--- src/rtl/sdram_arb_pkg.sv ---
// Shared types and defaults for the SDRAM port arbiter.
// Holds the FSM state encoding (also exported on the debug port),
// the latched operation type and the default bus widths.
package sdram_arb_pkg;

  localparam int ADDR_W_DEF = 23;
  localparam int DATA_W_DEF = 32;

  // State encoding is visible on the debug port, so the values are fixed.
  typedef enum logic [2:0] {
    ST_IDLE      = 3'd0,
    ST_ISSUE     = 3'd1,
    ST_WAIT_DATA = 3'd2,
    ST_DONE      = 3'd3
  } state_t;

  typedef enum logic {
    OP_READ  = 1'b0,
    OP_WRITE = 1'b1
  } op_t;

endpackage

--- src/rtl/sdram_arb_picker.sv ---
// Combinational winner select for the SDRAM port arbiter.
// Default: round robin, searching upward from ptr+1 modulo NUM_REQ.
// With SDRAM_ARB_FIXED_PRIO_EN defined: fixed priority, lowest index wins,
// and ptr is ignored.
module sdram_arb_picker #(
  parameter int NUM_REQ = 3,
  parameter int IDX_W   = (NUM_REQ > 1) ? $clog2(NUM_REQ) : 1
) (
  input  logic [NUM_REQ-1:0] req,
  input  logic [IDX_W-1:0]   ptr,
  output logic [IDX_W-1:0]   idx,
  output logic               any
);

`ifdef SDRAM_ARB_FIXED_PRIO_EN

  // Lowest asserted index wins; scanning downward lets the lowest overwrite.
  always_comb begin
    idx = '0;
    any = 1'b0;
    for (int i = NUM_REQ - 1; i >= 0; i--) begin
      if (req[i]) begin
        idx = IDX_W'(i);
        any = 1'b1;
      end
    end
  end

`else

  localparam logic [IDX_W:0] NUM_REQ_W = (IDX_W + 1)'(NUM_REQ);

  logic [IDX_W:0]     start_w;
  logic [IDX_W:0]     pos;
  logic [NUM_REQ-1:0] rot;

  // Rotate the request vector so bit 0 is the port just after the pointer,
  // then take the lowest set bit and map it back to a port index.
  always_comb begin
    start_w = {1'b0, ptr} + 1'b1;
    if (start_w >= NUM_REQ_W) begin
      start_w = '0;
    end
    rot = NUM_REQ'({req, req} >> start_w);
    pos = '0;
    idx = '0;
    any = |req;
    for (int k = NUM_REQ - 1; k >= 0; k--) begin
      if (rot[k]) begin
        pos = start_w + (IDX_W + 1)'(k);
        if (pos >= NUM_REQ_W) begin
          pos = pos - NUM_REQ_W;
        end
        idx = pos[IDX_W-1:0];
      end
    end
  end

`endif

endmodule

--- src/rtl/sdram_port_arbiter.sv ---
// Shares one SDRAM Avalon-MM master between NUM_REQ requesters
// (index 0 = mix core). One transaction is in flight at a time.
// Define SDRAM_ARB_FIXED_PRIO_EN for fixed priority (lowest index wins)
// instead of the default round robin.
//
// Handshake: a requester raises req_read/req_write (level) with a stable
// address/data and holds it until its req_finished bit pulses for one cycle.
// Toward the SDRAM controller the command (av_read/av_write, address, data)
// is held constant while av_waitrequest=1 and is accepted on the first cycle
// with av_waitrequest=0; read data arrives later with av_readdatavalid=1.
module sdram_port_arbiter
  import sdram_arb_pkg::*;
#(
  parameter int NUM_REQ = 3,
  parameter int ADDR_W  = ADDR_W_DEF,
  parameter int DATA_W  = DATA_W_DEF
) (
  input  logic                           i_clk,
  input  logic                           i_rst_n,
  input  logic [NUM_REQ-1:0]             req_read,
  input  logic [NUM_REQ-1:0]             req_write,
  input  logic [NUM_REQ-1:0][ADDR_W-1:0] req_addr,
  input  logic [NUM_REQ-1:0][DATA_W-1:0] req_writedata,
  output logic [DATA_W-1:0]              req_readdata,
  output logic [NUM_REQ-1:0]             req_finished,
  output logic [ADDR_W-1:0]              av_address,
  output logic                           av_read,
  output logic                           av_write,
  output logic [DATA_W-1:0]              av_writedata,
  input  logic [DATA_W-1:0]              av_readdata,
  input  logic                           av_readdatavalid,
  input  logic                           av_waitrequest,
  output logic [2:0]                     debug
);

  localparam int              IDX_W    = (NUM_REQ > 1) ? $clog2(NUM_REQ) : 1;
  localparam logic [IDX_W-1:0] LAST_IDX = IDX_W'(NUM_REQ - 1);

  state_t             state_q;
  state_t             state_d;
  logic [IDX_W-1:0]   grant_q;
  logic [IDX_W-1:0]   ptr;
  logic [IDX_W-1:0]   pick_idx;
  logic               pick_any;
  op_t                op_q;
  logic [ADDR_W-1:0]  addr_q;
  logic [DATA_W-1:0]  wdata_q;
  logic [DATA_W-1:0]  rdata_q;
  logic [NUM_REQ-1:0] req_any;

  // A port requests when either read or write is raised.
  assign req_any = req_read | req_write;

  sdram_arb_picker #(
    .NUM_REQ (NUM_REQ),
    .IDX_W   (IDX_W)
  ) u_picker (
    .req (req_any),
    .ptr (ptr),
    .idx (pick_idx),
    .any (pick_any)
  );

`ifdef SDRAM_ARB_FIXED_PRIO_EN
  // Fixed priority needs no history; the pointer is a constant.
  assign ptr = LAST_IDX;
`else
  logic [IDX_W-1:0] ptr_q;

  // Round-robin pointer: remembers the last served port, so it loses the next tie.
  always_ff @(posedge i_clk) begin
    if (!i_rst_n) begin
      ptr_q <= LAST_IDX;
    end else if (state_q == ST_DONE) begin
      ptr_q <= grant_q;
    end
  end

  assign ptr = ptr_q;
`endif

  // FSM state register.
  always_ff @(posedge i_clk) begin
    if (!i_rst_n) begin
      state_q <= ST_IDLE;
    end else begin
      state_q <= state_d;
    end
  end

  // Next-state and command/completion outputs, all decoded from the state.
  always_comb begin
    state_d      = state_q;
    av_read      = 1'b0;
    av_write     = 1'b0;
    req_finished = '0;
    case (state_q)
      ST_IDLE: begin
        if (pick_any) begin
          state_d = ST_ISSUE;
        end
      end
      ST_ISSUE: begin
        av_read  = (op_q == OP_READ);
        av_write = (op_q == OP_WRITE);
        if (!av_waitrequest) begin
          state_d = (op_q == OP_WRITE) ? ST_DONE : ST_WAIT_DATA;
        end
      end
      ST_WAIT_DATA: begin
        if (av_readdatavalid) begin
          state_d = ST_DONE;
        end
      end
      ST_DONE: begin
        // Requests are not looked at here; a held request is re-arbitrated
        // from IDLE with whatever address the requester presents by then.
        req_finished[grant_q] = 1'b1;
        state_d               = ST_IDLE;
      end
      default: begin
        state_d = ST_IDLE;
      end
    endcase
  end

  // Transaction latch at grant time, plus the shared read-data register.
  always_ff @(posedge i_clk) begin
    if (!i_rst_n) begin
      grant_q <= '0;
      op_q    <= OP_READ;
      addr_q  <= '0;
      wdata_q <= '0;
      rdata_q <= '0;
    end else begin
      if (state_q == ST_IDLE && pick_any) begin
        grant_q <= pick_idx;
        // Read and write together on one port is served as a write.
        op_q    <= req_write[pick_idx] ? OP_WRITE : OP_READ;
        addr_q  <= req_addr[pick_idx];
        wdata_q <= req_writedata[pick_idx];
      end
      // Read data persists across writes until the next read completes.
      if (state_q == ST_WAIT_DATA && av_readdatavalid) begin
        rdata_q <= av_readdata;
      end
    end
  end

  assign av_address   = addr_q;
  assign av_writedata = wdata_q;
  assign req_readdata = rdata_q;
  assign debug        = state_q;

endmodule

--- config.mk ---
export PLATFORM = asap7
export DESIGN_NAME = sdram_port_arbiter
export DESIGN_NICKNAME = d
export VERILOG_FILES = /design/src/rtl/sdram_arb_pkg.sv /design/src/rtl/sdram_arb_picker.sv /design/src/rtl/sdram_port_arbiter.sv
export SDC_FILE = /design/constraint.sdc
export NUM_CORES = 1
export LEC_CHECK = 0
export CAP_MARGIN = 20
export CORE_AREA = 1 1 14.6 14.8
export CORNER = TC
export CTS_CLUSTER_DIAMETER = 5
export DETAILED_ROUTE_END_ITERATION = 16
export DIE_AREA = 0 0 15.6 15.8
export DONT_BUFFER_PORTS = 1
export HOLD_SLACK_MARGIN = 2.0
export PLACE_DENSITY_LB_ADDON = 0.05
export RECOVER_POWER = 100
export SETUP_SLACK_MARGIN = 2.0
export SLEW_MARGIN = 20
export SYNTH_ARGS = -nofsm -noshare
export SYNTH_HDL_FRONTEND = slang
export SYNTH_SLANG_ARGS = --single-unit
--- constraint.sdc ---
# times in ps, capacitances in fF
create_clock -name i_clk -period 240 [get_ports i_clk]
set_input_delay 48 -clock i_clk [delete_from_list [all_inputs] [get_ports i_clk]]
set_output_delay 48 -clock i_clk [all_outputs]
set_load 5 [all_outputs]
After elaboration in Yosys (flattened, before gate mapping). Index checks and enable logic that the tools add are counted.

Shifts and indexed selects: 1. Multiplexer cells: 24. $lt $le $gt $ge: 7. Reduce and logical (&&, ||, !) cells: 6. Equality and inequality tests: 6. Add/sub/neg operators: 6. Bitwise logic cells: 2.

Operators by type and width (count): $bmux W32 S2 (1); $bmux W23 S2 (1); $mux W32 (1); $mux W23 (1); $mux W3 (5); $ge A3 B2 Y1 const B (4); $mux W2 (6); $pmux W3 S3 (1); $eq A3 B2 Y1 const B (2); $lt A2 B3 Y1 const B (2); $mux W1 (6); $ne A2 B2 Y1 const B (3); $shr A6 B3 Y3 (1); $sub A2 B2 Y2 const B (3); $add A2 B1 Y3 const B (1); $add A3 B1 Y3 const B (1); $add A3 B2 Y3 const B (1); $eq A3 B1 Y1 const B (1); $logic_and A1 B1 Y1 (3); $logic_not A3 Y1 (1); $or A3 B3 Y3 (1); $reduce_and A3 Y1 (1); $reduce_or A3 Y1 (1); $bmux W1 S2 (1); other kinds (3) (3).

Logic and storage cells: 59. Output and inout bits: 95. Input bits: 207. Flip-flop bits (word level): 95.

Longest topological paths before layout. Gate-level depths: netlist (run 1).

Depth in word-level cells: 12. Mapped depth: 7. Depth with buffers taken out: 5.

Hierarchy. From an unflattened synthesis (run 1), not the netlist that was laid out.

Cell total of the unflattened synthesis: 572. Area, all modules: 71.340 µm².

By module, submodules not included: sdram_port_arbiter (sequential area each 27.410 µm², instances 1, cells each 563, area an instance 70.567 µm²); sdram_arb_picker (sequential area each 0.000 µm², instances 1, cells each 9, area an instance 0.773 µm²).

Least setup slack after synthesis (run 1). No wires, ideal clock.

Path type: register to register. From: register ptr_q[0] (netlist: ptr[0]). To: register addr_q[0] (netlist: av_address[0]). Cell stages (with the launch flop): 6. Period minus slack after synthesis: 262.1 ps. Data arrival time: 242.0 ps. Required time: 219.9 ps. Library setup time: 20.1 ps. Slack: -22.1 ps. Buffers on the path: 1. Cells stage by stage: DFFHQNx1 OA211x2 AOI211x1 AND3x1 BUFx3 AO222x2.

Word-level cells in the longest chain between the ends: 11. Elaborated cells on any way between the ends: 20. Those cells by class: 6 x add/sub; 4 x order compare; 1 x shift; 9 x mux.

Ends and longest elaborated chain: start, declared (line sdram_port_arbiter.sv:68) `logic [IDX_W-1:0] ptr_q;`; start signal, assigned (line sdram_port_arbiter.sv:75) `ptr_q <= grant_q;`; $add A2 B1 Y3 * (line sdram_arb_picker.sv:40) `start_w = {1'b0, ptr} + 1'b1;`; $ge A3 B2 Y1 (line sdram_arb_picker.sv:41) `if (start_w >= NUM_REQ_W) begin`; $mux W3 * (line sdram_arb_picker.sv:41); $add A3 B2 Y3 (line sdram_arb_picker.sv:50) `pos = start_w + (IDX_W + 1)'(k);`; $ge A3 B2 Y1 or $sub A2 B2 Y2 (tied branches) (line sdram_arb_picker.sv:51, sdram_arb_picker.sv:52); $mux W2 (line sdram_arb_picker.sv:51) `if (pos >= NUM_REQ_W) begin`; $mux W2 (2 in a row) (line sdram_arb_picker.sv:49) `if (rot[k]) begin`; $mux W2 * (line sdram_arb_picker.sv:49); $bmux W23 S2 * (line sdram_port_arbiter.sv:140) `addr_q <= req_addr[pick_idx];`; $mux W23 (not written as such) * (line sdram_port_arbiter.sv:140); end signal, assigned (line sdram_port_arbiter.sv:140); end, declared (line sdram_port_arbiter.sv:46) `logic [ADDR_W-1:0] addr_q;`.

Every way passes the cells marked *; elsewhere a longest branch is shown, timed or not. The select of a mux whose other input is x is not followed. A chain may end at the register's enable or synchronous reset.

Worst setup path in the final report (run 1).
From: register ptr_q[0] (netlist: ptr[0]). To: register wdata_q[17] (netlist: av_writedata[17]).

Word-level cells in the longest chain between the ends: 11. Elaborated cells on any way between the ends: 20. Those cells by class: 6 x add/sub; 4 x order compare; 1 x shift; 9 x mux.

Ends and longest elaborated chain: $add A2 B1 Y3 * (line sdram_arb_picker.sv:40); $ge A3 B2 Y1 (line sdram_arb_picker.sv:41); $mux W3 * (line sdram_arb_picker.sv:41); $add A3 B2 Y3 (line sdram_arb_picker.sv:50); $ge A3 B2 Y1 or $sub A2 B2 Y2 (tied branches) (line sdram_arb_picker.sv:51, sdram_arb_picker.sv:52); $mux W2 (line sdram_arb_picker.sv:51); $mux W2 (2 in a row) (line sdram_arb_picker.sv:49); $mux W2 * (line sdram_arb_picker.sv:49); $bmux W32 S2 * (line sdram_port_arbiter.sv:141) `wdata_q <= req_writedata[pick_idx];`; $mux W32 (not written as such) * (line sdram_port_arbiter.sv:141); end signal, assigned (line sdram_port_arbiter.sv:141); end, declared (line sdram_port_arbiter.sv:47) `logic [DATA_W-1:0] wdata_q;`.

Marks and branches as above.

==> report_table.html, run 1 <==
<table>
<tr><th>Metric</th><th>Value</th></tr>
<tr><th colspan="2">Setup path</th></tr>
<tr><td>Worst path slowest cell</td><td>DFFHQNx1_ASAP7_75t_R</td></tr>
<tr><td>Crit path launch type</td><td>register</td></tr>
<tr><td>CP endpoint kind</td><td>register</td></tr>
<tr><td>Cell Chain, Critical Path</td><td>BUFx3 &gt; OR3x2 &gt; AOI21x1 &gt; BUFx10 &gt; AO32x1 &gt; AO222x2</td></tr>
<tr><td>Highest fanout seen on the critical path</td><td>34</td></tr>
<tr><td>CP Class</td><td>register to register</td></tr>
<tr><td>Stage delay of the slowest cell on the critical path</td><td>64 ps</td></tr>
<tr><td>Largest delay contributor family on the critical path</td><td>compound AO/OA/AOI/OAI gates</td></tr>
<tr><td>Worst Path Arrival</td><td>318 ps</td></tr>
<tr><td>Buffers and inverters on the worst path</td><td>2</td></tr>
<tr><td>Critical Path RT</td><td>296 ps</td></tr>
<tr><th colspan="2">Synthesis</th></tr>
<tr><td>Post-synthesis register bit count</td><td>94</td></tr>
<tr><td>Gate count of the mapped netlist</td><td>about 590</td></tr>
<tr><td>Yosys warning count</td><td>1</td></tr>
<tr><td>Avg Inst Size Synth</td><td>about 0.12 um^2</td></tr>
<tr><td>Post-synth cell types</td><td>25</td></tr>
<tr><td>Number of nets produced by synthesis</td><td>around 800</td></tr>
<tr><td>Sequential element share of the synthesized area</td><td>roughly 38%</td></tr>
<tr><td>Netlist area before placement</td><td>72.4 um^2</td></tr>
<tr><th colspan="2">Die</th></tr>
<tr><td>Site row count</td><td>50</td></tr>
<tr><td>Die Outline Area</td><td>246 um^2</td></tr>
<tr><td>Boundary Pins</td><td>302</td></tr>
<tr><td>Starting utilization of the core area</td><td>39.6%</td></tr>
<tr><td>Height of the die</td><td>15.8 um</td></tr>
<tr><td>Horizontal die dimension</td><td>15.6 um</td></tr>
<tr><td>Core area</td><td>between 150 and 200 um^2</td></tr>
<tr><th colspan="2">Timing</th></tr>
<tr><td>Final worst slack</td><td>-22.3 ps</td></tr>
<tr><td>Fin. Hold Viols</td><td>0</td></tr>
<tr><td>Max Clock Freq</td><td>3.81 GHz</td></tr>
<tr><td>Number of setup violations in the final report</td><td>85</td></tr>
<tr><td>Transition time at the pin with the least slew margin</td><td>94.0 ps</td></tr>
<tr><td>Number of pins exceeding their max-slew limit in the final report</td><td>0</td></tr>
<tr><td>Min cycle time layout</td><td>about 260 ps</td></tr>
<tr><td>Relative max-transition margin</td><td>a little over two thirds</td></tr>
<tr><td>Period utilization</td><td>109%</td></tr>
<tr><td>Unrepaired setup endpoints after global routing</td><td>yes</td></tr>
<tr><td>Maximum clock skew at final layout</td><td>4.15 ps</td></tr>
<tr><th colspan="2">Layout</th></tr>
<tr><td>Utilization after layout</td><td>50.3%</td></tr>
<tr><td>Post-synthesis to final-layout area growth</td><td>27.1%</td></tr>
<tr><td>Net count reported at finish</td><td>975</td></tr>
<tr><td>Number of fill cells in the layout</td><td>907</td></tr>
<tr><td>Number of antenna diodes</td><td>0</td></tr>
<tr><td>Final standard cell count with taps included and fillers excluded</td><td>slightly below 900</td></tr>
<tr><td>Most common library cell in the layout ignoring fill and taps</td><td>BUFx2_ASAP7_75t_R</td></tr>
<tr><td>Fraction of final layout cells sized beyond drive strength 1</td><td>between 60% and 70%</td></tr>
<tr><td>Top library cells by usage in the layout, fill and taps aside</td><td>BUFx2_ASAP7_75t_R (178), DFFHQNx1_ASAP7_75t_R (94), INVx1_ASAP7_75t_R (93)</td></tr>
<tr><th colspan="2">Drt</th></tr>
<tr><td>Post-detailed-route via-to-cell ratio</td><td>7.32</td></tr>
<tr><td>Wire length on M4</td><td>288 um</td></tr>
<tr><td>Number of nets still failing antenna checks after routing</td><td>0</td></tr>
<tr><td>Detailed Routing Iterations Pass 1</td><td>4</td></tr>
<tr><td>Number of design-rule violations left by the first detailed-router iteration</td><td>~200</td></tr>
<tr><td>Total length of routed M3 wires</td><td>956 um</td></tr>
<tr><td>Total number of vias</td><td>about 6400</td></tr>
<tr><td>DRC viols</td><td>0</td></tr>
<tr><td>Mean routed wirelength per cell</td><td>2.49 um</td></tr>
<tr><td>Overall routed net length</td><td>2170 um</td></tr>
<tr><td>M2 wire length</td><td>732 um</td></tr>
<tr><th colspan="2">GRT</th></tr>
<tr><td>Number of global-route vias before repair</td><td>between 6000 and 7000</td></tr>
<tr><td>Wire length of the first global-routing pass</td><td>3100 um</td></tr>
<tr><td>Leftover overflow at the end of global routing</td><td>0</td></tr>
<tr><td>Largest net degree at the start of global routing</td><td>35</td></tr>
<tr><td>Combined global-route utilization of all metal layers</td><td>9.95%</td></tr>
<tr><th colspan="2">Clock tree</th></tr>
<tr><td>Clock buffer count from CTS</td><td>9</td></tr>
<tr><td>Cell at the root of the clock tree</td><td>BUFx4_ASAP7_75t_R</td></tr>
<tr><td>Clock latency on the worst-skew pair</td><td>~67 ps</td></tr>
<tr><td>H-Tree Level Count</td><td>3</td></tr>
<tr><td>Largest buffer count on any clock path</td><td>2</td></tr>
<tr><td>Clock tree from TritonCTS</td><td>done</td></tr>
<tr><td>Worst-path clk slew</td><td>between 30 and 40 ps</td></tr>
<tr><td>Clock net sink count</td><td>94</td></tr>
<tr><th colspan="2">Place</th></tr>
<tr><td>Routability cong.</td><td>0.567</td></tr>
<tr><td>Number of port buffers</td><td>0</td></tr>
<tr><td>Place WS</td><td>-14.1 ps</td></tr>
<tr><td>DP Cell Count</td><td>about 670</td></tr>
<tr><td>Half-perimeter wire length after detailed placement</td><td>1500 um</td></tr>
<tr><th colspan="2">Power and ir drop</th></tr>
<tr><td>Static leakage</td><td>85.7 nW</td></tr>
<tr><td>Power per cell area</td><td>roughly 14000 nW/um^2</td></tr>
<tr><td>IR Drop Worst-Case VDD</td><td>3910 uV</td></tr>
<tr><th colspan="2">Run status</th></tr>
<tr><td>Outcome</td><td>complete, but fails checks</td></tr>
<tr><td>Failing checks</td><td>setup timing</td></tr>
<tr><th colspan="2">Run</th></tr>
<tr><td>Max-capacitance violation count</td><td>0</td></tr>
<tr><th colspan="2">Min path</th></tr>
<tr><td>Hold crit path type</td><td>input port to register</td></tr>
</table>
metrics by stage:
| step | hold WS [ps] | instance area, um^2 | power [mW] | setup TNS, ps |
|---|---|---|---|---|
| after floorplan | 64.9 | 72.8 | 0.874 | -636 |
| after global placement | 61.2 | 75.3 | 0.903 | -618 |
| after detailed placement | 61.6 | 75.3 | 0.904 | -633 |
| after CTS | 2.06 | 86.0 | 1.25 | -853 |
| after global routing | 2.10 | 92.1 | 1.30 | -1708 |
| final | 6.19 | 92.1 | 1.26 | -1115 |
per-layer routing:
| layer | share of wire, % | up-vias | global-route usage (%) |
|---|---|---|---|
| M5 | 8.8 | 0 | 5.29 |
| M1 | - | 2433 | - |
| M4 | 13 | 187 | 5.88 |
| M6 | 0 | 0 | 0 |
| M3 | 44 | 540 | 18.4 |
| M2 | 34 | 3227 | 19.7 |
| M7 | 0 | - | 0 |
cells by family (layout without fill, tap and decap cells):
logic type	count (synthesis)	in the layout	share of synthesized area, %
buf+inv	147	329	11.4
other cells	1	1	0.0604
compound gates	239	239	37.3
simple gates	110	110	13.4
flops	94	94	37.8
worst register-to-register path: cells and delay by family (launching register included):
kind | cells | stage delay (ps)
simple gates | 1 | 40
flops | 1 | 64
compound gates | 3 | 90
buf+inv | 2 | 58
repair_timing:
action	4_1_cts	5_1_grt
resized for setup	14	11
pin swaps	3	3
endpoints found under the setup margin	62	81
setup buffers	5	1
hold buffers	96	81
endpoints found under the hold margin	91	55
where the power goes:
group	internal (mW)	total (mW)	switching (mW)
combinational	0.193	0.406	0.213
sequential	0.526	0.540	0.0141
clock	0.128	0.318	0.190
total	0.847	1.26	0.417
sequential cells by signal (all words and copies together) (netlist names):
name / flops
op_q: 1
av_address: 23
av_writedata: 32
ptr: 2
req_readdata: 32
grant_q: 2
debug: 2
cell usage after synthesis:
cell type / instances / area share, %
AO32x1_ASAP7_75t_R: 32 / 5.2
BUFx6f_ASAP7_75t_R: 3 / 0.60
AO21x1_ASAP7_75t_R: 59 / 7.1
AND2x2_ASAP7_75t_R: 85 / 10
AND3x1_ASAP7_75t_R: 8 / 0.97
BUFx2_ASAP7_75t_R: 40 / 4.0
OAI21x1_ASAP7_75t_R: 1 / 0.16
AO221x2_ASAP7_75t_R: 1 / 0.22
TIELOx1_ASAP7_75t_R: 1 / 0.060
OR3x2_ASAP7_75t_R: 1 / 0.14
AOI211x1_ASAP7_75t_R: 1 / 0.24
OR4x2_ASAP7_75t_R: 1 / 0.16
OR3x1_ASAP7_75t_R: 2 / 0.24
NAND2x1_ASAP7_75t_R: 5 / 0.60
BUFx3_ASAP7_75t_R: 8 / 0.97
OR2x4_ASAP7_75t_R: 1 / 0.16
AOI21x1_ASAP7_75t_R: 1 / 0.16
AND3x2_ASAP7_75t_R: 1 / 0.14
NOR2x1_ASAP7_75t_R: 4 / 0.48
OA211x2_ASAP7_75t_R: 36 / 5.8
AO222x2_ASAP7_75t_R: 32 / 7.7
INVx1_ASAP7_75t_R: 96 / 5.8
OA21x2_ASAP7_75t_R: 76 / 11
DFFHQNx1_ASAP7_75t_R: 94 / 38
OR2x2_ASAP7_75t_R: 2 / 0.24
layout make-up:
type	count	area [um^2]	area share, %
multi-input cells	349	37.5	40.8
flip-flops and latches	94	27.4	29.8
repair buffers	217	17.4	18.9
inverters	96	4.27	4.64
well taps	100	2.92	3.17
clock buffers	10	1.36	1.47
clock inverters	6	1.12	1.22
tie cells	1	0.0437	0.0475
worst paths after layout:
check | start | end | depth (start not counted) | slack (ps)
worst min register to register | grant_q[1] | ptr[1] | 2 | 76
worst max-delay path | ptr[0] | av_writedata[17] | 6 | -22
worst max register to register | ptr[0] | av_writedata[17] | 6 | -22
worst min-delay path | av_readdata[24] | req_readdata[24] | 2 | 6
(Power assumes the default switching activity.)
==> run 2: changes to the inputs <==
- CORE_AREA: 1 1 14.6 14.8 -> 1 1 14.7 14.9
- DIE_AREA: 0 0 15.6 15.8 -> 0 0 15.7 15.9
- SYNTH_HIERARCHICAL: default -> 1
- SYNTH_MINIMUM_KEEP_SIZE: default -> 0
==> report_table.html, run 2 <==
<table>
<tr><th>Metric</th><th>Value</th></tr>
<tr><th colspan="2">Drt</th></tr>
<tr><td>Number of nets still failing antenna checks after routing</td><td>0 (unchanged)</td></tr>
<tr><td>Number of design-rule violations left by the first detailed-router iteration</td><td>140 (-29%)</td></tr>
<tr><td>Mean routed wirelength per cell</td><td>2.77 um (+11%)</td></tr>
<tr><td>Total number of vias</td><td>5501 (-14%)</td></tr>
<tr><td>Overall routed net length</td><td>2010 um (-7.5%)</td></tr>
<tr><td>DRC viols</td><td>0 (unchanged)</td></tr>
<tr><td>Post-detailed-route via-to-cell ratio</td><td>7.59 (+3.7%)</td></tr>
<tr><td>Detailed Routing Iterations Pass 1</td><td>4 (unchanged)</td></tr>
<tr><th colspan="2">Clock tree</th></tr>
<tr><td>Clock tree from TritonCTS</td><td>done</td></tr>
<tr><td>Cell at the root of the clock tree</td><td>BUFx4_ASAP7_75t_R</td></tr>
<tr><td>Clock buffer count from CTS</td><td>9 (unchanged)</td></tr>
<tr><td>Clock latency on the worst-skew pair</td><td>66 ps (about the same)</td></tr>
<tr><td>Clock net sink count</td><td>94 (unchanged)</td></tr>
<tr><td>H-Tree Level Count</td><td>3 (unchanged)</td></tr>
<tr><td>Largest buffer count on any clock path</td><td>2 (unchanged)</td></tr>
<tr><td>Worst-path clk slew</td><td>29 ps (-4 ps)</td></tr>
<tr><th colspan="2">Synthesis</th></tr>
<tr><td>Sequential element share of the synthesized area</td><td>38.4% (+0.58 points)</td></tr>
<tr><td>Yosys warning count</td><td>33 (+32)</td></tr>
<tr><td>Share of flip-flops with an asynchronous set or reset after synthesis</td><td>0% (unchanged)</td></tr>
<tr><td>Most common library cells after synthesis</td><td>INVx1_ASAP7_75t_R (99), DFFHQNx1_ASAP7_75t_R (94), OA211x2_ASAP7_75t_R (80)</td></tr>
<tr><td>Avg Inst Size Synth</td><td>0.125 um^2 (+1.8%)</td></tr>
<tr><td>Top post-synthesis cells by area</td><td>DFFHQNx1_ASAP7_75t_R (38%), OA211x2_ASAP7_75t_R (13%), AO221x1_ASAP7_75t_R (8.2%)</td></tr>
<tr><td>Netlist area before placement</td><td>71.3 um^2 (-1.5%)</td></tr>
<tr><td>Post-synthesis register bit count</td><td>94 (unchanged)</td></tr>
<tr><td>Number of nets produced by synthesis</td><td>779 (-2.4%)</td></tr>
<tr><td>Area share of fa/ha/maj cells after synthesis</td><td>0% (unchanged)</td></tr>
<tr><td>Simple-gate share of the synthesized area</td><td>13.9% (+0.47 points)</td></tr>
<tr><td>Area share of the largest cell type after synthesis</td><td>38.4% (+0.58 points)</td></tr>
<tr><td>Most instantiated flip-flop cell in the synthesis netlist</td><td>DFFHQNx1_ASAP7_75t_R</td></tr>
<tr><td>Gate count of the mapped netlist</td><td>572 (-3.2%)</td></tr>
<tr><td>Most frequent cell after synthesis</td><td>INVx1_ASAP7_75t_R</td></tr>
<tr><td>Largest family of logic cells by synthesized area</td><td>compound AO/OA/AOI/OAI gates</td></tr>
<tr><td>Share of the synthesized netlist area taken by xor and xnor gates</td><td>0% (unchanged)</td></tr>
<tr><td>Post-synth cell types</td><td>26 (+4.0%)</td></tr>
<tr><td>Synth area leader</td><td>DFFHQNx1_ASAP7_75t_R</td></tr>
<tr><td>Post-synthesis compound-gate area fraction</td><td>35.4% (-1.9 points)</td></tr>
<tr><th colspan="2">Timing</th></tr>
<tr><td>Final worst slack</td><td>-40.3 ps (-18.0 ps)</td></tr>
<tr><td>Worst Hold Margin</td><td>10.5 ps (+4.27 ps)</td></tr>
<tr><td>Relative max-transition margin</td><td>56.5% (-14 points)</td></tr>
<tr><td>Number of pins exceeding their max-slew limit in the final report</td><td>0 (unchanged)</td></tr>
<tr><td>Number of setup violations in the final report</td><td>85 (unchanged)</td></tr>
<tr><td>Fin. Hold Viols</td><td>0 (unchanged)</td></tr>
<tr><td>Total negative slack for setup checks</td><td>-2105 ps (-990 ps)</td></tr>
<tr><td>Period utilization</td><td>117% (+7.5 points)</td></tr>
<tr><td>Maximum clock skew at final layout</td><td>4.54 ps (+0.391 ps)</td></tr>
<tr><td>Min cycle time layout</td><td>280 ps (+18.0 ps)</td></tr>
<tr><td>Transition time at the pin with the least slew margin</td><td>139 ps (+45.3 ps)</td></tr>
<tr><td>Max Clock Freq</td><td>3.57 GHz (-6.4%)</td></tr>
<tr><td>Unrepaired setup endpoints after global routing</td><td>yes</td></tr>
<tr><th colspan="2">Layout</th></tr>
<tr><td>Post-synthesis to final-layout area growth</td><td>16.7%</td></tr>
<tr><td>Fraction of final layout cells sized beyond drive strength 1</td><td>50.1% (-12 points)</td></tr>
<tr><td>Layout Cell Area excl Fill</td><td>83.3 um^2 (-9.6%)</td></tr>
<tr><td>Final standard cell count with taps included and fillers excluded</td><td>725 (-17%)</td></tr>
<tr><td>Area of combinational cells with multiple inputs</td><td>36.3 um^2 (-3.4%)</td></tr>
<tr><td>Storage cell area</td><td>27.4 um^2 (about the same)</td></tr>
<tr><td>Number of fill cells in the layout</td><td>956 (+5.4%)</td></tr>
<tr><td>Number of antenna diodes</td><td>0 (unchanged)</td></tr>
<tr><td>Top library cells by usage in the layout, fill and taps aside</td><td>INVx1_ASAP7_75t_R (94), DFFHQNx1_ASAP7_75t_R (93), OA211x2_ASAP7_75t_R (80)</td></tr>
<tr><td>Most common library cell in the layout ignoring fill and taps</td><td>INVx1_ASAP7_75t_R</td></tr>
<tr><td>Net count reported at finish</td><td>826 (-15%)</td></tr>
<tr><th colspan="2">Setup path</th></tr>
<tr><td>Cell count of the worst reg-to-reg path</td><td>9 (+3)</td></tr>
<tr><td>Critical Path RT</td><td>303 ps (+7 ps)</td></tr>
<tr><td>Destination of the worst register-to-register timing path</td><td>av_address[8]</td></tr>
<tr><td>Highest fanout seen on the critical path</td><td>27 (-21%)</td></tr>
<tr><td>Crit path launch type</td><td>register</td></tr>
<tr><td>CP endpoint kind</td><td>register</td></tr>
<tr><td>CP Class</td><td>register to register</td></tr>
<tr><td>Worst Path Arrival</td><td>344 ps (+26 ps)</td></tr>
<tr><td>Critical path origin</td><td>ptr[1]</td></tr>
<tr><td>Register-to-register setup slack</td><td>-40 ps (-18 ps)</td></tr>
<tr><td>RR Startpoint</td><td>ptr[1]</td></tr>
<tr><th colspan="2">Die</th></tr>
<tr><td>Height of the die</td><td>15.9 um (+0.63%)</td></tr>
<tr><td>Horizontal die dimension</td><td>15.7 um (+0.64%)</td></tr>
<tr><td>Site row count</td><td>51 (+2.0%)</td></tr>
<tr><td>Die Outline Area</td><td>250 um^2 (+1.3%)</td></tr>
<tr><td>Boundary Pins</td><td>302 (unchanged)</td></tr>
<tr><td>Starting utilization of the core area</td><td>37.9% (-1.7 points)</td></tr>
<tr><td>Core area</td><td>188 um^2 (+2.8%)</td></tr>
<tr><th colspan="2">Min path</th></tr>
<tr><td>Worst hold path cell count</td><td>1 (-1)</td></tr>
<tr><td>Hold crit path type</td><td>input port to register</td></tr>
<tr><td>Hold Path Origin</td><td>i_rst_n</td></tr>
<tr><td>End point of the worst hold path</td><td>grant_q[0]</td></tr>
<tr><th colspan="2">Power and ir drop</th></tr>
<tr><td>IR Drop Worst-Case VDD</td><td>3400 uV (-13%)</td></tr>
<tr><td>Total power after layout</td><td>1.25 mW (-1.2%)</td></tr>
<tr><td>Static leakage</td><td>81.0 nW (-5.5%)</td></tr>
<tr><td>Power per cell area</td><td>15000 nW/um^2 (+9.2%)</td></tr>
<tr><th colspan="2">Place</th></tr>
<tr><td>Number of port buffers</td><td>0 (unchanged)</td></tr>
<tr><td>Area post-placement</td><td>74.1 um^2 (-1.5%)</td></tr>
<tr><td>Routability cong.</td><td>0.553 (-2.5%)</td></tr>
<tr><td>Half-perimeter wire length after detailed placement</td><td>1450 um (-3.3%)</td></tr>
<tr><td>DP Cell Count</td><td>655 (-2.8%)</td></tr>
<tr><th colspan="2">GRT</th></tr>
<tr><td>Number of global-route vias before repair</td><td>5273 (-12%)</td></tr>
<tr><td>Combined global-route utilization of all metal layers</td><td>9.25% (-0.70 points)</td></tr>
<tr><td>Wire length of the first global-routing pass</td><td>2850 um (-8.1%)</td></tr>
<tr><td>Leftover overflow at the end of global routing</td><td>0 (unchanged)</td></tr>
<tr><td>Largest net degree at the start of global routing</td><td>74 (+110%)</td></tr>
<tr><th colspan="2">Run status</th></tr>
<tr><td>Failing checks</td><td>setup timing</td></tr>
<tr><td>Outcome</td><td>complete, but fails checks</td></tr>
<tr><th colspan="2">Run</th></tr>
<tr><td>Max-capacitance violation count</td><td>0 (unchanged)</td></tr>
</table>
-- run 2: changes by cell type after synthesis, sizes merged, moves of 32 or more --
| cell | previous run | this run |
|---|---|---|
| AO222 | 32 | 0 |
| OR2 | 3 | 36 |
| AO32 | 32 | 0 |
| OA211 | 36 | 80 |
| OA21 | 76 | 4 |
| AO221 | 1 | 44 |
-- run 2: logic make-up (layout without fill, tap and decap cells) --
kind of cell / Yosys count / after routing
other: 1 / 1
AOI/OAI and AO/OA: 211 / 211
buffers and inverters: 153 / 204
DFF: 94 / 94
and+or+nand+nor: 113 / 113
-- run 2: layer usage --
layer	up-vias	routed length, um	GRT usage (%)
M7	-	0	0
M1	2072	-	-
M6	0	0	0
M3	450	808	16.2
M2	2800	703	18.8
M4	179	289	5.56
M5	0	207	5.38
-- run 2: power breakdown --
group	leakage (nW)	switching, mW	internal (mW)
sequential	21.1	0.0168	0.525
combinational	56.6	0.201	0.158
clock	3.27	0.171	0.177
total	81.0	0.389	0.860
-- run 2: worst max-delay path by stage --
| stage | to | depth (start not counted) |
|---|---|---|
| 2_1_floorplan | av_writedata[0] | 9 |
| 3_3_place_gp | av_writedata[29] | 8 |
| 3_5_place_dp | av_address[8] | 8 |
| 4_1_cts | av_address[8] | 9 |
| 5_1_grt | av_address[8] | 9 |
| 6_report | av_address[8] | 9 |
-- run 2: area by class of cell --
type	instances	area share [%]
repair buffers	87	11.4
multi-input cells	324	43.6
well taps	102	3.57
flip-flops and latches	94	32.9
clock buffers	12	2.40
inverters	102	5.62
clock inverters	3	0.420
tie cells	1	0.0525
-- run 2: worst max-delay path, cell delays in order (launching register included) --
cell	delay, ps
DFFHQNx1_ASAP7_75t_R	57
INVx2_ASAP7_75t_R	15
INVx2_ASAP7_75t_R	9
AO21x1_ASAP7_75t_R	23
AOI21x1_ASAP7_75t_R	25
INVx2_ASAP7_75t_R	19
BUFx6f_ASAP7_75t_R	30
AO21x1_ASAP7_75t_R	28
AO221x2_ASAP7_75t_R	32
OA211x2_ASAP7_75t_R	35
-- run 2: what timing repair did --
item,in CTS,in global routing
cloned,3,5
endpoints found under the setup margin,81,96
resized for setup,40,26
hold buffers,40,0
hold endpoints to repair,24,0
pin swaps,3,6
setup buffers,4,5
-- run 2: per-stage QoR --
step | util, % | setup WS (ps)
6_report | 44.3 | -40.3
5_1_grt | 44.3 | -46.3
4_1_cts | 43.4 | -37.7
3_5_place_dp | 39.4 | -35.3
3_3_place_gp | 39.4 | -35.0
2_1_floorplan | - | -24.4
==> run 3: changes to the inputs <==
- SKIP_CTS_REPAIR_TIMING: default -> 1
- clock period: 240 -> 310 ps (I/O delays scaled with it)
==> report_table.html, run 3 (synthesized netlist as in run 2, its figures left out) <==
<table>
<tr><th>Metric</th><th>Value</th></tr>
<tr><th colspan="2">Clock tree</th></tr>
<tr><td>Clock net sink count</td><td>94 (unchanged)</td></tr>
<tr><td>Clock buffer count from CTS</td><td>9 (unchanged)</td></tr>
<tr><td>Clock latency on the worst-skew pair</td><td>66 ps (about the same)</td></tr>
<tr><td>Largest buffer count on any clock path</td><td>2 (unchanged)</td></tr>
<tr><td>Clock tree from TritonCTS</td><td>done</td></tr>
<tr><td>H-Tree Level Count</td><td>3 (unchanged)</td></tr>
<tr><td>Cell at the root of the clock tree</td><td>BUFx4_ASAP7_75t_R</td></tr>
<tr><td>Worst-path clk slew</td><td>30 ps (about the same)</td></tr>
<tr><th colspan="2">Power and ir drop</th></tr>
<tr><td>Net Switching</td><td>0.289 mW (-26%)</td></tr>
<tr><td>Sequential cell fraction of total power</td><td>47.5% (+4.1 points)</td></tr>
<tr><td>Power Internal</td><td>0.595 mW (-31%)</td></tr>
<tr><td>IR Drop Worst-Case VDD</td><td>2640 uV (-23%)</td></tr>
<tr><td>Clock Power Share</td><td>24.7% (-3.1 points)</td></tr>
<tr><td>Power per cell area</td><td>11600 nW/um^2 (-23%)</td></tr>
<tr><td>Fraction of power consumed by combinational cells</td><td>27.8% (-1.0 points)</td></tr>
<tr><td>Static leakage</td><td>67.3 nW (-17%)</td></tr>
<tr><td>Total power after layout</td><td>0.883 mW (-29%)</td></tr>
<tr><td>Net switching fraction of the power</td><td>32.7% (+1.5 points)</td></tr>
<tr><th colspan="2">Setup path</th></tr>
<tr><td>Critical Path RT</td><td>371 ps (+68 ps)</td></tr>
<tr><td>Worst Path Arrival</td><td>362 ps (+18 ps)</td></tr>
<tr><td>Crit path launch type</td><td>register</td></tr>
<tr><td>Critical path origin</td><td>ptr[1]</td></tr>
<tr><td>RR Startpoint</td><td>ptr[1]</td></tr>
<tr><td>CP Class</td><td>register to register</td></tr>
<tr><td>Highest fanout seen on the critical path</td><td>46 (+70%)</td></tr>
<tr><td>CP endpoint kind</td><td>register</td></tr>
<tr><td>Cell count of the worst reg-to-reg path</td><td>9 (unchanged)</td></tr>
<tr><td>Destination of the worst register-to-register timing path</td><td>av_writedata[29]</td></tr>
<tr><td>Register-to-register setup slack</td><td>10 ps (+50 ps)</td></tr>
<tr><th colspan="2">Min path</th></tr>
<tr><td>Worst hold path cell count</td><td>3 (+2)</td></tr>
<tr><td>Hold crit path type</td><td>input port to register</td></tr>
<tr><td>End point of the worst hold path</td><td>debug[1]</td></tr>
<tr><td>Hold Path Origin</td><td>av_waitrequest</td></tr>
<tr><th colspan="2">Die</th></tr>
<tr><td>Starting utilization of the core area</td><td>37.9% (unchanged)</td></tr>
<tr><td>Horizontal die dimension</td><td>15.7 um (unchanged)</td></tr>
<tr><td>Core area</td><td>188 um^2 (unchanged)</td></tr>
<tr><td>Height of the die</td><td>15.9 um (unchanged)</td></tr>
<tr><td>Die Outline Area</td><td>250 um^2 (unchanged)</td></tr>
<tr><td>Boundary Pins</td><td>302 (unchanged)</td></tr>
<tr><td>Site row count</td><td>51 (unchanged)</td></tr>
<tr><th colspan="2">GRT</th></tr>
<tr><td>Largest net degree at the start of global routing</td><td>96 (+30%)</td></tr>
<tr><td>Combined global-route utilization of all metal layers</td><td>8.56% (-0.70 points)</td></tr>
<tr><td>Number of global-route vias before repair</td><td>4878 (-7.5%)</td></tr>
<tr><td>Leftover overflow at the end of global routing</td><td>0 (unchanged)</td></tr>
<tr><td>Wire length of the first global-routing pass</td><td>2650 um (-7.0%)</td></tr>
<tr><th colspan="2">Timing</th></tr>
<tr><td>Max Clock Freq</td><td>3.33 GHz (-6.6%)</td></tr>
<tr><td>Unrepaired setup endpoints after global routing</td><td>no</td></tr>
<tr><td>Final worst slack</td><td>9.81 ps (+50.2 ps)</td></tr>
<tr><td>Min cycle time layout</td><td>300 ps (+19.8 ps)</td></tr>
<tr><td>Period utilization</td><td>96.8% (-20 points)</td></tr>
<tr><td>Number of setup violations in the final report</td><td>0 (-100%)</td></tr>
<tr><td>Total negative slack for setup checks</td><td>0 ps (+2105 ps)</td></tr>
<tr><td>Fin. Hold Viols</td><td>0 (unchanged)</td></tr>
<tr><td>Number of pins exceeding their max-slew limit in the final report</td><td>0 (unchanged)</td></tr>
<tr><td>Maximum clock skew at final layout</td><td>4.41 ps (-0.129 ps)</td></tr>
<tr><td>Relative max-transition margin</td><td>67.4% (+11 points)</td></tr>
<tr><td>Transition time at the pin with the least slew margin</td><td>104 ps (-34.9 ps)</td></tr>
<tr><th colspan="2">Layout</th></tr>
<tr><td>Fraction of final layout cells sized beyond drive strength 1</td><td>44.1% (-5.9 points)</td></tr>
<tr><td>Net count reported at finish</td><td>782 (-5.3%)</td></tr>
<tr><td>Number of fill cells in the layout</td><td>950 (-0.63%)</td></tr>
<tr><td>Post-synthesis to final-layout area growth</td><td>6.64%</td></tr>
<tr><td>Number of antenna diodes</td><td>0 (unchanged)</td></tr>
<tr><td>Most common library cell in the layout ignoring fill and taps</td><td>INVx1_ASAP7_75t_R</td></tr>
<tr><td>Utilization after layout</td><td>40.4% (-3.8 points)</td></tr>
<tr><td>Final standard cell count with taps included and fillers excluded</td><td>682 (-5.9%)</td></tr>
<tr><td>Top library cells by usage in the layout, fill and taps aside</td><td>INVx1_ASAP7_75t_R (99), DFFHQNx1_ASAP7_75t_R (92), OA211x2_ASAP7_75t_R (80)</td></tr>
<tr><th colspan="2">Run status</th></tr>
<tr><td>Outcome</td><td>completed</td></tr>
<tr><th colspan="2">Drt</th></tr>
<tr><td>Wire length on M4</td><td>278 um (-3.8%)</td></tr>
<tr><td>Total length of routed M3 wires</td><td>754 um (-6.7%)</td></tr>
<tr><td>Total number of vias</td><td>5274 (-4.1%)</td></tr>
<tr><td>Mean routed wirelength per cell</td><td>2.75 um (-0.84%)</td></tr>
<tr><td>Post-detailed-route via-to-cell ratio</td><td>7.73 (+1.9%)</td></tr>
<tr><td>DRC viols</td><td>0 (unchanged)</td></tr>
<tr><td>M2 wire length</td><td>651 um (-7.4%)</td></tr>
<tr><td>Detailed Routing Iterations Pass 1</td><td>4 (unchanged)</td></tr>
<tr><td>Number of design-rule violations left by the first detailed-router iteration</td><td>161 (+15%)</td></tr>
<tr><td>Overall routed net length</td><td>1870 um (-6.7%)</td></tr>
<tr><td>Number of nets still failing antenna checks after routing</td><td>0 (unchanged)</td></tr>
<tr><th colspan="2">Place</th></tr>
<tr><td>Routability cong.</td><td>0.553 (about the same)</td></tr>
<tr><td>Place WS</td><td>11.6 ps (+46.9 ps)</td></tr>
<tr><td>Number of port buffers</td><td>0 (unchanged)</td></tr>
<tr><td>DP Cell Count</td><td>642 (-2.0%)</td></tr>
<tr><td>Half-perimeter wire length after detailed placement</td><td>1390 um (-3.8%)</td></tr>
<tr><th colspan="2">Run</th></tr>
<tr><td>Max-capacitance violation count</td><td>0 (unchanged)</td></tr>
</table>
## run 3: cell types whose count changed in the layout (fill, tap and decap cells not counted), moves of 4 or more
cell / change
AND3x1_ASAP7_75t_R: +7
BUFx3_ASAP7_75t_R: -4
BUFx2_ASAP7_75t_R: -13
INVx1_ASAP7_75t_R: +5
BUFx12f_ASAP7_75t_R: -4
AND3x4_ASAP7_75t_R: -7
BUFx6f_ASAP7_75t_R: -22
INVx6_ASAP7_75t_R: -4
## run 3: worst max-delay path by stage
| stage | cells after the start | end | slack [ps] |
|---|---|---|---|
| floorplan | 9 | av_writedata[0] | 18 |
| global placement | 8 | av_address[8] | 13 |
| detailed placement | 8 | av_writedata[29] | 12 |
| CTS | 2 | req_finished[2] | -12 |
| global route | 9 | av_address[3] | 3 |
| finish | 9 | av_writedata[29] | 10 |
## run 3: cell type report
| cell class | count | area [um^2] | share of cell area (%) |
|---|---|---|---|
| well taps | 102 | 2.97 | 3.91 |
| flip-flops and latches | 94 | 27.4 | 36.1 |
| clock buffers | 11 | 1.33 | 1.74 |
| tie cells | 1 | 0.0437 | 0.0575 |
| repair buffers | 43 | 3.76 | 4.94 |
| inverters | 102 | 4.51 | 5.92 |
| clock inverters | 5 | 0.671 | 0.882 |
| multi-input cells | 324 | 35.4 | 46.5 |
## run 3: per-stage QoR
step / hold WS [ps] / instance area (um^2)
finish: 13.7 / 76.1
global placement: 66.6 / 72.2
floorplan: 68.8 / 71.3
CTS: -7.55 / 74.2
detailed placement: 69.2 / 72.2
global route: 2.46 / 76.1
## run 3: routing by layer
| metal | global-route usage [%] | part of all wire (%) | vias up |
|---|---|---|---|
| M7 | 0 | 0 | - |
| M3 | 14.9 | 40 | 457 |
| M2 | 17.2 | 35 | 2649 |
| M6 | 0 | 0 | 0 |
| M1 | - | - | 1985 |
| M4 | 5.53 | 15 | 183 |
| M5 | 4.95 | 10 | 0 |
## run 3: critical path: stages, from the launching register on
cell and delay (ps):
DFFHQNx1_ASAP7_75t_R 56, INVx2_ASAP7_75t_R 14, INVx1_ASAP7_75t_R 12, AO21x1_ASAP7_75t_R 23
AOI21x1_ASAP7_75t_R 19, INVx2_ASAP7_75t_R 14, BUFx6f_ASAP7_75t_R 26, AO21x1_ASAP7_75t_R 36
AO221x2_ASAP7_75t_R 33, OA211x2_ASAP7_75t_R 35
## run 3: power groups by stage
stage	registers, mW	clock network (mW)	logic, mW
2_1_floorplan	0.434	0	0.231
3_3_place_gp	0.436	0	0.240
3_5_place_dp	0.436	0	0.240
4_1_cts	0.420	0.224	0.241
5_1_grt	0.421	0.234	0.257
6_report	0.420	0.218	0.246
